<file path="config.mk">
export PLATFORM = asap7
export DESIGN_NAME = selector3_arbiter_flat
export DESIGN_NICKNAME = d
export VERILOG_FILES = /design/src/rtl/selector3_arbiter_if.sv /design/src/rtl/selector3_arbiter.sv /design/src/flat_wrapper.sv
export SDC_FILE = /design/constraint.sdc
export NUM_CORES = 1
export LEC_CHECK = 0
export BUFFER_PORTS_ARGS = -buffer_cell BUFx2_ASAP7_75t_R
export CELL_PAD_IN_SITES_DETAIL_PLACEMENT = 1
export CELL_PAD_IN_SITES_GLOBAL_PLACEMENT = 2
export CORE_UTILIZATION = 31
export CORNER = TC
export CTS_CLUSTER_DIAMETER = 20
export DETAILED_ROUTE_END_ITERATION = 16
export GPL_ROUTABILITY_DRIVEN = 0
export GPL_TIMING_DRIVEN = 0
export PLACE_DENSITY_LB_ADDON = 0.05
export SYNTH_ARGS = -nofsm -noshare
export SYNTH_HDL_FRONTEND = slang
export SYNTH_SLANG_ARGS = --single-unit
export TNS_END_PERCENT = 1
</file>
<file path="constraint.sdc">
# times in ps, capacitances in fF
create_clock -name Clk -period 280 [get_ports Clk]
set_input_delay 0 -clock Clk [delete_from_list [all_inputs] [get_ports Clk]]
set_output_delay 0 -clock Clk [all_outputs]
set_load 1 [all_outputs]
</file>
<file path="src/rtl/selector3_arbiter_if.sv">
// ============================================================================
//  Module      : selector3_arbiter_if
//  Description : Request/data/grant bundle for the 3-way selection arbiter.
//  Revision    : 1.0  initial release
// ============================================================================
`default_nettype none

interface selector3_arbiter_if #(
    parameter int bits = 16
);
    logic [2:0]      Req;
    logic [bits-1:0] Input0;
    logic [bits-1:0] Input1;
    logic [bits-1:0] Input2;
    logic [2:0]      Grant;
    logic [1:0]      Sel;
    logic [bits-1:0] Output;
    logic            OutValid;

    // Requester side
    modport master (
        output Req, Input0, Input1, Input2,
        input  Grant, Sel, Output, OutValid
    );

    // Arbiter side
    modport slave (
        input  Req, Input0, Input1, Input2,
        output Grant, Sel, Output, OutValid
    );
endinterface

`default_nettype wire

</file>
<file path="src/rtl/selector3_arbiter.sv">
// ============================================================================
//  Module      : selector3_arbiter
//  Description : Round-robin arbiter with hold limit for a 3-way, registered
//                selection datapath.
//  Revision    : 1.0  initial release
// ============================================================================
`default_nettype none

module selector3_arbiter #(
    parameter int bits     = 16,
    parameter int MAX_HOLD = 8
) (
    input  logic               Clk,
    input  logic               Reset,
    selector3_arbiter_if.slave bus
);

    localparam int                HOLD_W    = (MAX_HOLD > 1) ? $clog2(MAX_HOLD) : 1;
    localparam logic [HOLD_W-1:0] HOLD_LAST = HOLD_W'(MAX_HOLD - 1);
    localparam logic [1:0]        SEL_IDLE  = 2'b11;

    typedef enum logic [0:0] {
        ST_IDLE = 1'b0,
        ST_BUSY = 1'b1
    } state_t;

    state_t            state_q, state_d;
    logic [2:0]        grant_q, grant_d;
    logic [1:0]        sel_q, sel_d;
    logic [HOLD_W-1:0] hold_q, hold_d;
    logic [1:0]        last_q, last_d;
    logic [bits-1:0]   out_q, out_d;
    logic              valid_q, valid_d;

    logic [2:0]        others;
    logic              owner_req;
    logic [1:0]        win;

    function automatic logic [1:0] inc3(input logic [1:0] idx);
        return (idx == 2'd2) ? 2'd0 : idx + 2'd1;
    endfunction

    // First set request scanning cyclically from start; caller guarantees req != 0.
    function automatic logic [1:0] scan_from(input logic [1:0] start, input logic [2:0] req);
        logic [1:0] pick;
        logic [1:0] idx;
        pick = 2'd0;
        for (int k = 2; k >= 0; k--) begin
            idx = 2'((int'(start) + k) % 3);
            if (req[idx]) begin
                pick = idx;
            end
        end
        return pick;
    endfunction

    always_comb begin
        state_d   = state_q;
        grant_d   = grant_q;
        sel_d     = sel_q;
        hold_d    = hold_q;
        last_d    = last_q;
        win       = 2'd0;
        others    = bus.Req & ~grant_q;
        owner_req = |(bus.Req & grant_q);

        case (state_q)
            ST_IDLE: begin
                if (|bus.Req) begin
                    win     = scan_from(inc3(last_q), bus.Req);
                    state_d = ST_BUSY;
                    grant_d = 3'b001 << win;
                    sel_d   = win;
                    hold_d  = '0;
                end
            end
            ST_BUSY: begin
                if (!owner_req) begin
                    last_d = sel_q;
                    hold_d = '0;
                    if (|others) begin
                        win     = scan_from(inc3(sel_q), others);
                        grant_d = 3'b001 << win;
                        sel_d   = win;
                    end else begin
                        state_d = ST_IDLE;
                        grant_d = 3'b000;
                        sel_d   = SEL_IDLE;
                    end
                end else if ((hold_q == HOLD_LAST) && (|others)) begin
                    // Forced rotation: the owner is excluded from this scan only.
                    last_d  = sel_q;
                    win     = scan_from(inc3(sel_q), others);
                    grant_d = 3'b001 << win;
                    sel_d   = win;
                    hold_d  = '0;
                end else if (hold_q != HOLD_LAST) begin
                    hold_d = hold_q + HOLD_W'(1);
                end
            end
            default: begin
                state_d = ST_IDLE;
                grant_d = 3'b000;
                sel_d   = SEL_IDLE;
                hold_d  = '0;
            end
        endcase
    end

    // Output word follows the select code that was in force before the edge.
    always_comb begin
        out_d   = '0;
        valid_d = (sel_q != SEL_IDLE);
        case (sel_q)
            2'd0:    out_d = bus.Input0;
            2'd1:    out_d = bus.Input1;
            2'd2:    out_d = bus.Input2;
            default: out_d = '0;
        endcase
    end

    always_ff @(posedge Clk or posedge Reset) begin
        if (Reset) begin
            state_q <= ST_IDLE;
            grant_q <= 3'b000;
            sel_q   <= SEL_IDLE;
            hold_q  <= '0;
            last_q  <= 2'd2;
            out_q   <= '0;
            valid_q <= 1'b0;
        end else begin
            state_q <= state_d;
            grant_q <= grant_d;
            sel_q   <= sel_d;
            hold_q  <= hold_d;
            last_q  <= last_d;
            out_q   <= out_d;
            valid_q <= valid_d;
        end
    end

    assign bus.Grant    = grant_q;
    assign bus.Sel      = sel_q;
    assign bus.Output   = out_q;
    assign bus.OutValid = valid_q;

endmodule

`default_nettype wire

</file>
<file path="src/flat_wrapper.sv">
// flat-port wrapper written by rule: the top's interface ports become plain ports
module selector3_arbiter_flat 
#(
    parameter int bits     = 16,
    parameter int MAX_HOLD = 8
)
  (Clk, Reset, bus_Req, bus_Input0, bus_Input1, bus_Input2, bus_Grant, bus_Sel, bus_Output, bus_OutValid);
  selector3_arbiter_if #(.bits(bits)) bus_i ();
  input  logic Clk;
  input  logic Reset;
  input wire logic [$bits(bus_i.Req)-1:0] bus_Req;
  input wire logic [$bits(bus_i.Input0)-1:0] bus_Input0;
  input wire logic [$bits(bus_i.Input1)-1:0] bus_Input1;
  input wire logic [$bits(bus_i.Input2)-1:0] bus_Input2;
  output wire logic [$bits(bus_i.Grant)-1:0] bus_Grant;
  output wire logic [$bits(bus_i.Sel)-1:0] bus_Sel;
  output wire logic [$bits(bus_i.Output)-1:0] bus_Output;
  output wire logic [$bits(bus_i.OutValid)-1:0] bus_OutValid;
  assign bus_i.Req = bus_Req;
  assign bus_i.Input0 = bus_Input0;
  assign bus_i.Input1 = bus_Input1;
  assign bus_i.Input2 = bus_Input2;
  assign bus_Grant = bus_i.Grant;
  assign bus_Sel = bus_i.Sel;
  assign bus_Output = bus_i.Output;
  assign bus_OutValid = bus_i.OutValid;
  selector3_arbiter #(.bits(bits), .MAX_HOLD(MAX_HOLD)) u_core (.Clk(Clk), .Reset(Reset), .bus(bus_i));
endmodule
</file>
# Word level (Yosys, flattened, before mapping)
# Cells that the tools add are included.
[totals]
out_inout_bits = 22
wordCells = 101
ram_bits = 0
reg_bits = 28
mem_bits_ro = 0
n_memories = 0
latchBits = 0
input_bits = 53
[op_classes]
n_eq_ne = 10
order_cmp = 6
shifts = 3
mul = 0
div = 6
n_mux = 50
n_bitwise = 4
reduce_logical = 8
add_sub_neg = 7
[op_table]
columns = ["op", "n"]
rows = [
  ["modulo 32 x 3 -> 32 bit, second input constant", 4],
  ["modulo 3 x 3 -> 32 bit, second input constant", 2],
  ["case mux 16 bit (3 select lines)", 1],
  ["two-way mux 2 bit", 22],
  ["two-way mux 3 bit", 8],
  ["less-than comparator 2 x 3 -> 1 bit, second input constant", 6],
  ["binary-select mux 1 bit (select 2 bit)", 6],
  ["case mux 3 bit (2 select lines)", 2],
  ["two-way mux 1 bit", 9],
  ["OR reduction 3 bit", 3],
  ["<< shifter 1 x 2 -> 3 bit, first input constant", 3],
  ["adder 2 x 1 -> 3 bit, second input constant", 2],
  ["adder 2 x 2 -> 3 bit, second input constant", 2],
  ["bitwise AND 3 bit", 2],
  ["inequality test 3 bit, second input constant", 2],
  ["AND reduction 2 bit", 3],
  ["adder 2 x 1 -> 2 bit, second input constant", 2],
  ["equality test 2 bit, second input constant", 2],
  ["inequality test 2 bit, second input constant", 2],
  ["inequality test 4 bit, second input constant", 1],
  ["case mux 2 bit (2 select lines)", 1],
  ["adder 3 x 1 -> 3 bit, second input constant", 1],
  ["equality test 3 bit, second input constant", 1],
  ["NOT 3 bit", 1],
  ["6 further kinds", 6],
]

# Depth between registers and ports, before layout
# Gate-level depths: netlist of the first run.
[logic_depth]
depth_word = 16
ltp_mapped = 7
depth_no_buf = 5

# Worst setup path before layout of the first run
# Ideal clock, no wire load.
[synth_path]
kind = "register -> register"
startpoint = "register u_core.grant_q[1] (netlist: u_core.bus.Grant[1])"
endpoint = "register u_core.grant_q[1] (netlist: u_core.bus.Grant[1])"
required_ps = 261.5
path_stages_with_launch = 7
setup_ps = 18.5
path_buffers = 1
period_less_slack_ps = 253.1
arrival_ps = 234.6
path_slack_ps = 26.9
cell_sequence = "DFFASRHQNx1 AO222x2 NAND3x1 AO31x2 BUFx12f OR3x2 AND2x4"
[synth_via]
elab_chain_len = 14
word_cells_on_any_way = 29
classes_between = "eq/ne (1); shift (2); mux (19); bitwise (3); reduce/logical (4)"
[synth_rtl]
columns = ["element", "line_no", "text"]
rows = [
  ["start, declared", "selector3_arbiter.sv:28", "logic [2:0] grant_q, grant_d;"],
  ["start signal, assigned", "selector3_arbiter.sv:133", "grant_q <= grant_d;"],
  ["NOT 3 bit", "selector3_arbiter.sv:64", "others = bus.Req & ~grant_q;"],
  ["bitwise AND 3 bit", "selector3_arbiter.sv:64", ""],
  ["binary-select mux 1 bit (select 2 bit)", "selector3_arbiter.sv:50", "if (req[idx]) begin"],
  ["two-way mux 1 bit (not written as such)", "selector3_arbiter.sv:50", ""],
  ["two-way mux 2 bit (3 in a row)", "selector3_arbiter.sv:50", ""],
  ["two-way mux 2 bit, on equally long branches", "selector3_arbiter.sv:81, selector3_arbiter.sv:90", ""],
  ["two-way mux 2 bit", "selector3_arbiter.sv:78", "if (!owner_req) begin"],
  ["two-way mux 2 bit", "selector3_arbiter.sv:67", "case (state_q)"],
  ["<< shifter 1 x 2 -> 3 bit, on equally long branches", "selector3_arbiter.sv:83, selector3_arbiter.sv:94", ""],
  ["two-way mux 3 bit, on equally long branches", "selector3_arbiter.sv:81, selector3_arbiter.sv:90", ""],
  ["two-way mux 3 bit", "selector3_arbiter.sv:78", ""],
  ["case mux 3 bit (2 select lines)", "selector3_arbiter.sv:67", ""],
]
# Parallel ways exist; a longest one is shown, timed or not. The select of a mux whose other input is x is not followed.
# A chain may end at the register's enable or synchronous reset.

# Worst setup path in the final report of the first run
# Same ends and word-level chain as after synthesis.

==> results of run 1 <==
## registers in the layout (all words and copies together), names as in the netlist
register	flops
u_core.bus.Grant	3
u_core.bus.OutValid	1
u_core.bus.Output	16
u_core.bus.Sel	2
u_core.hold_q	3
u_core.last_q	2
u_core.state_q	1
## area by class of cell
cell class / count / area [sq um] / area share [%]
Clock inverter: 1 / 0.0729 / 0.191
Tap cell: 64 / 1.87 / 4.90
Sequential cell: 28 / 10.6 / 27.9
Timing Repair Buffer: 143 / 10.4 / 27.4
Tie cell: 28 / 1.22 / 3.21
Buffer: 11 / 1.15 / 3.02
Multi-Input combinational cell: 106 / 11.1 / 29.2
Inverter: 31 / 1.40 / 3.67
Clock buffer: 3 / 0.219 / 0.574
## metrics by stage
step / hold WS [ps] / cells / instance area, sq um / total power [uW]
after CTS: 4.39 / 415 / 38.1 / 705
final: 0.947 / 415 / 38.1 / 700
after floorplan: 8.76 / 204 / 25.5 / 506
after global routing: 2.97 / 415 / 38.1 / 733
after global placement: 25.6 / 339 / 32.6 / 600
after detailed placement: 25.7 / 339 / 32.6 / 602
## layer usage
layer / share of wire [%] / wire length [um] / up-vias / global-route usage, %
M7: 0 / 0 / - / 0
M6: 0 / 0 / 0 / 0
M5: 8.0 / 51 / 0 / 3.72
M4: 5.8 / 37 / 48 / 1.67
M3: 47 / 303 / 119 / 13.7
M2: 39 / 247 / 1147 / 14.2
M1: - / - / 911 / -
## power by group through the flow
| stage | Combinational, uW | Clock, uW | Sequential [uW] |
|---|---|---|---|
| after floorplan | 275 | 0 | 231 |
| after global placement | 363 | 0 | 236 |
| after detailed placement | 365 | 0 | 237 |
| after CTS | 421 | 51.7 | 233 |
| after global routing | 442 | 54.8 | 237 |
| final | 417 | 51.0 | 232 |
## critical path, stage by stage (launching register included)
cell and delay [ps]:
DFFASRHQNx1 91, AO222x2 59, NAND3x1 24, AO31x2 28
BUFx12f 21, OR3x2 19, AND2x4 17
## logic make-up (layout without fill, tap and decap cells)
| logic type | Yosys count | count (layout) | share of synthesized area (%) |
|---|---|---|---|
| and+or+nand+nor | 45 | 45 | 17.4 |
| DFF | 28 | 28 | 43.6 |
| buffers and inverters | 42 | 189 | 10.5 |
| other | 1 | 28 | 0.180 |
| AOI/OAI and AO/OA | 61 | 61 | 28.3 |
## repair_timing
action,in CTS,in global routing
endpoints found under the hold margin,21,0
resized for setup,0,0
endpoints found under the setup margin,0,0
hold buffers,72,0
## placed cells by master, fill, tap and decap left out, types with 2 or more instances in the layout
master,count
INVx2,3
AO21x1,24
AO22x1,18
BUFx2,152
OA21x2,7
TIEHIx1,28
AO222x2,2
OR3x1,2
DFFASRHQNx1,28
AND3x1,3
NOR2x1,3
NAND2x1,11
AOI21x1,2
AOI22x1,2
INVx1,28
AND2x2,19
AO32x1,3
## worst max-delay path by stage
| stage | start | to | slack, ps |
|---|---|---|---|
| floorplan | u_core.bus.Grant[1]$_DFFE_PP0P_ | u_core.bus.Grant[1]$_DFFE_PP0P_ | 27 |
| finish | u_core.bus.Grant[1]$_DFFE_PP0P_ | u_core.bus.Grant[1]$_DFFE_PP0P_ | 8 |
| CTS | u_core.bus.Grant[1]$_DFFE_PP0P_ | u_core.bus.Grant[1]$_DFFE_PP0P_ | 7 |
| global route | u_core.bus.Grant[1]$_DFFE_PP0P_ | u_core.bus.Grant[1]$_DFFE_PP0P_ | 0.7 |
| detailed placement | u_core.bus.Grant[1]$_DFFE_PP0P_ | u_core.bus.Grant[1]$_DFFE_PP0P_ | 13 |
| global placement | u_core.bus.Grant[1]$_DFFE_PP0P_ | u_core.bus.Grant[1]$_DFFE_PP0P_ | 12 |
==> reports/results.txt, run 1 <==
status - finished, final reports clean
routed len/inst - 1.54 um
Synth Register Bits - 28
share of cells above drive strength 1 - 55.6%
average size of a mapped cell - 0.137 sq um
final hold vios - 0
die width - 10.9 um
largest net degree at the start of global routing - 29
top cells by area, synth - DFFASRHQNx1 (44%), AO22x1 (9.7%), AO21x1 (8.6%), AND2x2 (6.8%), INVx1 (5.0%)
clk sink count - 28
number of buffers created by CTS - 3
Final nets - 405
Cell Int Power - 443 uW
Clk Latency, worst-skew pair - 54 ps
Worst Hold Class - in2async
Worst-path clk slew - 51 ps
FFs w/ async S/R, synth - 100%
H-tree depth - 1
fin crit share - 97.0%
site row count - 32
Flop pwr share - 33.1%
actual slew at the worst max-slew pin - 252 ps
io pins - 75
Reg2Reg Capture Point - u_core.bus.Grant[1]$_DFFE_PP0P_
antenna cells - 0
Clock power frac - 7.3%
vias in the first global route - 2308
Initial Util - 32.0%
Netlist Area Pre-Place - 24.3 sq um
port buffer count - 71
R2R Setup Slk - 8 ps
Fillers - 607
post-synth top area share - 43.6%
most instantiated cells after synthesis - DFFASRHQNx1 (28), INVx1 (28), AO21x1 (24)
Starting DRT DRC Count - 13
r2r startpoint - u_core.bus.Grant[1]$_DFFE_PP0P_
WP data required - 325 ps
final core occ - 50.1%
fmax - 3.68 GHz
leakage power - 0.0259 uW
first-pass GRT wire length - 1050 um
Slew Viols, Final - 0
Remaining Overflow, GRT - 0
sequential share of the synthesized area - 43.6%
P_sw - 257 uW
Detailed Place HPWL - 465 um
Root Buffer - BUFx2
TritonCTS clock tree - built
Vias - 2225
Slew HR - 21.2%
synthesis-to-finish area growth - 56.6%
crit-path max FO - 10
most common flop cell mapped by yosys - DFFASRHQNx1
antenna-violating nets left - 0
Worst Skew - 5.42 ps
Die ar. - 118 sq um
Power per Cell Area - 18400 nW/um^2
dpl ws - 13.0 ps
Ys Warns - 1
gr usage total - 6.81%
Yosys cell types - 32
die height - 10.9 um
RSZ-0062 raised after global routing - no
Crit path arrival time - 316 ps
crit path time final - 272 ps
Setup WS post-layout - 8.31 ps
switching share of power - 36.7%
vias per cell - 5.36
drt drc - 0
Mapped Cells - 177
drt first pass iters - 3
core area - 76.0 sq um
peak supply drop - 3760 uV
Bufs on Longest Clock Path - 2
Logic pwr share - 59.6%
Post-CTS Setup Repair Bufs - 0
final WL - 639 um
Final Setup Violations - 0
Setup CP Type - reg2reg
crit path launch type - flip-flop
top cell type by total area after synthesis - DFFASRHQNx1
CP endpoint kind - flip-flop
Fin Setup TNS - 0 ps
Worst R2R Path Depth - 6
max-capacitance violation count - 0
Note: power is estimated with default switching activity, not from simulation.
==> run 2, diff against run 1 <==
--- a/config.mk
+++ b/config.mk
@@ -15,6 +15,7 @@
 export GPL_ROUTABILITY_DRIVEN = 0
 export GPL_TIMING_DRIVEN = 0
 export PLACE_DENSITY_LB_ADDON = 0.05
+export REMOVE_ABC_BUFFERS = 1
 export SYNTH_ARGS = -nofsm -noshare
 export SYNTH_HDL_FRONTEND = slang
 export SYNTH_SLANG_ARGS = --single-unit
==> reports/results.txt, run 2 (same netlist as run 1, synthesis figures left out) <==
actual slew at the worst max-slew pin - 259 ps (+6.59 ps)
number of buffers created by CTS - 3 (unchanged)
Die ar. - 118 sq um (unchanged)
leakage power - 0.0269 uW (+3.9%)
share of cells above drive strength 1 - 58.3% (+2.8 points)
Detailed Place HPWL - 440 um (-5.5%)
core area - 76.0 sq um (unchanged)
largest net degree at the start of global routing - 29 (unchanged)
Setup WS post-layout - 4.08 ps (-4.23 ps)
Post-DP Area - 31.6 sq um (-2.9%)
final WL - 744 um (+16%)
Slew HR - 19.2% (-2.1 points)
final core occ - 52.0% (+1.9 points)
most common cell after layout, fill and taps aside - BUFx2
crit path time final - 276 ps (+4.23 ps)
Setup CP Type - reg2reg
Initial Util - 32.0% (unchanged)
die width - 10.9 um (unchanged)
crit path cell chain - AO222x2 > NAND3x1 > AO31x2 > OR3x2 > AND2x4
fin crit share - 98.5% (+1.5 points)
fmax - 3.62 GHz (-1.5%)
Clk Latency, worst-skew pair - 53 ps (about the same)
Bufs on Longest Clock Path - 2 (unchanged)
Power per Cell Area - 17800 nW/um^2 (-2.8%)
Remaining Overflow, GRT - 0 (unchanged)
Final Power - 705 uW (+0.78%)
Vias - 2371 (+6.6%)
Crit path arrival time - 316 ps (about the same)
first-pass GRT wire length - 1180 um (+13%)
Starting DRT DRC Count - 26 (+13)
CP endpoint kind - flip-flop
synthesis-to-finish area growth - 62.4%
Worst Skew - 4.86 ps (-0.561 ps)
peak supply drop - 3230 uV (-14%)
final hold vios - 0 (unchanged)
post-route cell area - 39.5 sq um (+3.7%)
CP max stage cell - DFFASRHQNx1
Hold WS - 5.66 ps (+4.71 ps)
number of flip-flops in the largest register - 16 (unchanged)
drt drc - 0 (unchanged)
TritonCTS clock tree - built
io pins - 75 (unchanged)
site row count - 32 (unchanged)
vias in the first global route - 2425 (+5.1%)
Slew Viols, Final - 0 (unchanged)
crit path launch type - flip-flop
die height - 10.9 um (unchanged)
Worst Hold Class - in2async
crit-path max FO - 10 (unchanged)
Root Buffer - BUFx2
routed len/inst - 1.71 um (+11%)
most frequent cells in the layout - BUFx2 (174), DFFASRHQNx1 (28), TIEHIx1 (28)
antenna cells - 0 (unchanged)
drt first pass iters - 3 (unchanged)
Worst-path clk slew - 49 ps (-2 ps)
dpl ws - -82.9 ps (-95.9 ps)
Largest stage delay, worst path - 90 ps (about the same)
max-capacitance violation count - 0 (unchanged)
port buffer count - 74 (+4.2%)
clk sink count - 28 (unchanged)
CP delay by family, top - compound AO/OA/AOI/OAI gates
Final Setup Violations - 0 (unchanged)
WP data required - 320 ps (-5 ps)
vias per cell - 5.44 (+1.4%)
antenna-violating nets left - 0 (unchanged)
RSZ-0062 raised after global routing - yes
H-tree depth - 1 (unchanged)
CP bufs+invs - 0 (-1)
gr usage total - 7.67% (+0.86 points)
status - finished, final reports clean
Final nets - 426 (+5.2%)
run 2: layer usage:
metal | vias up | wire (um) | part of all wire (%) | GRT usage [%]
M7 | - | 0 | 0 | 0
M6 | 0 | 0 | 0 | 0
M5 | 0 | 51 | 6.9 | 3.65
M4 | 46 | 38 | 5.1 | 1.77
M3 | 102 | 370 | 50 | 16.4
M2 | 1270 | 284 | 38 | 15.4
M1 | 953 | - | - | -
run 2: final cells by class:
type	count	area, sq um
tie cells	28	1.22
inverters	31	1.41
fillers	626	36.5
flip-flops and latches	28	10.6
clock buffers	4	0.394
multi-input cells	106	11.1
well taps	64	1.87
repair buffers	175	12.9
run 2: final timing paths:
kind                                                 startpoint                               to  slack (ps)  depth (start not counted)
max in group asynchronous                                 Reset     u_core.last_q[1]$_DFFE_PP1P_         179                          2
worst min register to register  u_core.bus.Grant[0]$_DFFE_PP0P_  u_core.bus.Grant[0]$_DFFE_PP0P_          71                          1
worst max-delay path            u_core.bus.Grant[2]$_DFFE_PP0P_  u_core.bus.Grant[1]$_DFFE_PP0P_           4                          5
worst max register to register  u_core.bus.Grant[2]$_DFFE_PP0P_  u_core.bus.Grant[1]$_DFFE_PP0P_           4                          5
min in group Clk                                  bus_Input0[6]   u_core.bus.Output[6]$_DFF_PP0_           7                          5
worst min-delay path                                      Reset   u_core.bus.Output[2]$_DFF_PP0_           6                          2
run 2: through the flow:
stage / cells / TNS [ps]
finish: 436 / 0
CTS: 435 / -0.219
floorplan: 193 / -58.6
detailed placement: 331 / -743
global placement: 331 / -750
global route: 436 / -7.55
run 2: power by group:
group          internal, uW  switching, uW
logic                   228            177
clock network          23.2           37.1
registers               192           48.1
total                   443            262
run 2: what timing repair did:
item | CTS | global route
pin swaps | 0 | 3
setup endpoints to repair | 22 | 6
endpoints found under the hold margin | 20 | 0
resized for setup | 1 | 0
setup buffers | 3 | 1
hold buffers | 97 | 0
==> run 3, diff against run 2 <==
--- a/config.mk
+++ b/config.mk
@@ -5,16 +5,18 @@
 export SDC_FILE = /design/constraint.sdc
 export NUM_CORES = 1
 export LEC_CHECK = 0
+export ABC_AREA = 1
 export BUFFER_PORTS_ARGS = -buffer_cell BUFx2_ASAP7_75t_R
 export CELL_PAD_IN_SITES_DETAIL_PLACEMENT = 1
 export CELL_PAD_IN_SITES_GLOBAL_PLACEMENT = 2
+export CORE_ASPECT_RATIO = 1.75
 export CORE_UTILIZATION = 31
 export CORNER = TC
 export CTS_CLUSTER_DIAMETER = 20
 export DETAILED_ROUTE_END_ITERATION = 16
 export GPL_ROUTABILITY_DRIVEN = 0
 export GPL_TIMING_DRIVEN = 0
-export PLACE_DENSITY_LB_ADDON = 0.05
+export PLACE_DENSITY = 0.81
 export REMOVE_ABC_BUFFERS = 1
 export SYNTH_ARGS = -nofsm -noshare
 export SYNTH_HDL_FRONTEND = slang
==> reports/results.txt, run 3 <==
Crit path arrival time - 305 ps (-11 ps)
Remaining Overflow, GRT - 0 (unchanged)
Clk Latency, worst-skew pair - 55 ps (+2 ps)
largest net degree at the start of global routing - 29 (unchanged)
Ys Warns - 1 (unchanged)
RSZ-0062 raised after global routing - no
final hold vios - 0 (unchanged)
Vias - 2492 (+5.1%)
Slew Viols, Final - 0 (unchanged)
Synth Register Bits - 28 (unchanged)
count leader, synth - INVx1
number of flip-flops in the largest register - 16 (unchanged)
top cells by area, synth - DFFASRHQNx1 (42%), AO221x1 (9.2%), OAI21x1 (7.4%), AND3x1 (6.2%), NAND2x1 (5.5%)
antenna-violating nets left - 0 (unchanged)
Largest stage delay, worst path - 82 ps (-8 ps)
actual slew at the worst max-slew pin - 251 ps (-7.95 ps)
sequential share of the synthesized area - 42.0% (-1.6 points)
CP endpoint kind - flip-flop
Yosys cell types - 25 (-22%)
core area - 78.4 sq um (+3.0%)
Detailed Place HPWL - 474 um (+7.9%)
multi-input logic area - 12.3 sq um (+11%)
WL M2 - 240 um (-15%)
DR WL M4 - 82 um (+120%)
DR WL M3 - 451 um (+22%)
max-capacitance violation count - 0 (unchanged)
Bufs on Longest Clock Path - 2 (unchanged)
average size of a mapped cell - 0.142 sq um (+3.2%)
drt first pass iters - 3 (unchanged)
Root Buffer - BUFx4
drt drc - 0 (unchanged)
io pins - 75 (unchanged)
H-tree depth - 1 (unchanged)
gr usage total - 8.46% (+0.79 points)
crit path launch type - flip-flop
number of buffers created by CTS - 3 (unchanged)
FF/Latch Area - 10.6 sq um (unchanged)
most instantiated cells after synthesis - INVx1 (29), DFFASRHQNx1 (28), AND3x1 (18)
die width - 8.82 um (-19%)
Worst Hold Class - in2async
Final Setup Violations - 0 (unchanged)
status - finished, final reports clean
site row count - 43 (+34%)
Mapped Cells - 178 (+0.56%)
FFs w/ async S/R, synth - 100% (unchanged)
Worst-path clk slew - 27 ps (-23 ps)
WP data required - 319 ps (about the same)
Power per Cell Area - 19900 nW/um^2 (+12%)
Fin Setup TNS - 0 ps (unchanged)
Setup CP Type - reg2reg
routed len/inst - 1.78 um (+4.1%)
fmax - 3.76 GHz (+3.6%)
TritonCTS clock tree - built
first-pass GRT wire length - 1290 um (+9.4%)
vias per cell - 5.45 (+0.27%)
placed cells - 357 (+7.9%)
Post-DP Area - 33.6 sq um (+6.4%)
crit-path max FO - 6 (-4)
crit path cell chain - NAND2x1 > NAND3x2 > NAND2x1 > AOI21x1 > NOR2x2 > NAND2x2 > NAND2x2
Fillers - 607 (-3.0%)
Initial Util - 32.2% (+0.23 points)
Hold WS - 0.152 ps (-5.50 ps)
most common flop cell mapped by yosys - DFFASRHQNx1
Post-Layout Cell Count - 457 (+4.8%)
vias in the first global route - 2609 (+7.6%)
port buffer count - 74 (unchanged)
Slew HR - 21.7% (+2.5 points)
CP max stage cell - DFFASRHQNx1
most frequent cells in the layout - BUFx2 (163), INVx1 (28), DFFASRHQNx1 (28), TIEHIx1 (28), AND3x1 (18)
most common cell after layout, fill and taps aside - BUFx2
Worst Skew - 3.38 ps (-1.48 ps)
Netlist Area Pre-Place - 25.3 sq um (+3.8%)
share of cells above drive strength 1 - 52.8% (-5.5 points)
Starting DRT DRC Count - 54 (+110%)
Worst R2R Path Depth - 7 (+2)
Final nets - 426 (unchanged)
fin crit share - 95.1% (-3.5 points)
top cell type by total area after synthesis - DFFASRHQNx1
leakage power - 0.0282 uW (+4.5%)
final core occ - 52.8% (+0.88 points)
post-route cell area - 41.4 sq um (+4.8%)
antenna cells - 0 (unchanged)
clk sink count - 28 (unchanged)
post-synth top area share - 42.0% (-1.6 points)
die height - 13.9 um (+28%)
synthesis-to-finish area growth - 64.0%
peak supply drop - 4060 uV (+26%)
Die ar. - 123 sq um (+4.3%)
crit path time final - 266 ps (-9.68 ps)
final WL - 812 um (+9.1%)
[run 3: worst paths after layout]
path | from | to | slack [ps]
setup / recovery | u_core.bus.Grant[0]$_DFFE_PP0P_ | u_core.bus.Grant[2]$_DFFE_PP0P_ | 14
hold reg to reg | u_core.hold_q[1]$_DFFE_PP0P_ | u_core.hold_q[1]$_DFFE_PP0P_ | 65
max in group asynchronous | Reset | u_core.last_q[1]$_DFFE_PP1P_ | 178
min in group Clk | bus_Req[2] | u_core.bus.Sel[1]$_DFFE_PP1P_ | 6
setup reg to reg | u_core.bus.Grant[0]$_DFFE_PP0P_ | u_core.bus.Grant[2]$_DFFE_PP0P_ | 14
hold / removal | Reset | u_core.bus.Output[11]$_DFF_PP0_ | 0.2
[run 3: critical path: cells and delay by family, from the launching register on]
kind            cells  cell delay [ps]
simple gates        6              146
flops               1               82
compound gates      1               21
[run 3: per-stage QoR]
stage | total power [uW] | setup slack (ps)
2_1_floorplan | 524 | -47.4
3_3_place_gp | 627 | -108
3_5_place_dp | 630 | -108
4_1_cts | 804 | 2.74
5_1_grt | 860 | 2.74
6_report | 826 | 13.8
[run 3: report_power, final]
part           internal (uW)  leakage [uW]  switching, uW
Combinational            266        0.0230            272
Sequential               192       0.00476           42.9
Clock                   19.7      0.000358           33.5
[run 3: repair_timing]
action | CTS | global route
pin swaps | 1 | 1
setup buffers | 4 | 4
hold buffers | 89 | 0
endpoints found under the setup margin | 22 | 2
hold endpoints to repair | 17 | 0
resized for setup | 4 | 0
[run 3: metal layers]
layer	vias to the layer above	share of wire [%]	GRT usage [%]
M7	-	0	0
M6	0	0	0
M5	0	4.6	3.10
M4	38	10	3.62
M3	155	56	19.5
M2	1348	30	14.6
M1	951	-	-
[run 3: final cells by class]
cell class	instances	area share, %
Clock buffer	3	0.739
Tap cell	86	6.06
Timing Repair Buffer	171	30.8
Multi-Input combinational cell	108	29.8
Tie cell	28	2.96
Inverter	33	3.98
Sequential cell	28	25.6
[run 3: cell families (layout without fill, tap and decap cells)]
logic type / count (synthesis) / after routing / share of synthesized area (%)
AND/OR/NAND/NOR: 65 / 65 / 27.2
AO/OA/AOI/OAI: 42 / 42 / 20.8
buffers and inverters: 41 / 207 / 9.12
flip-flops: 28 / 28 / 42.0
other: 1 / 28 / 0.173
XOR/XNOR: 1 / 1 / 0.635
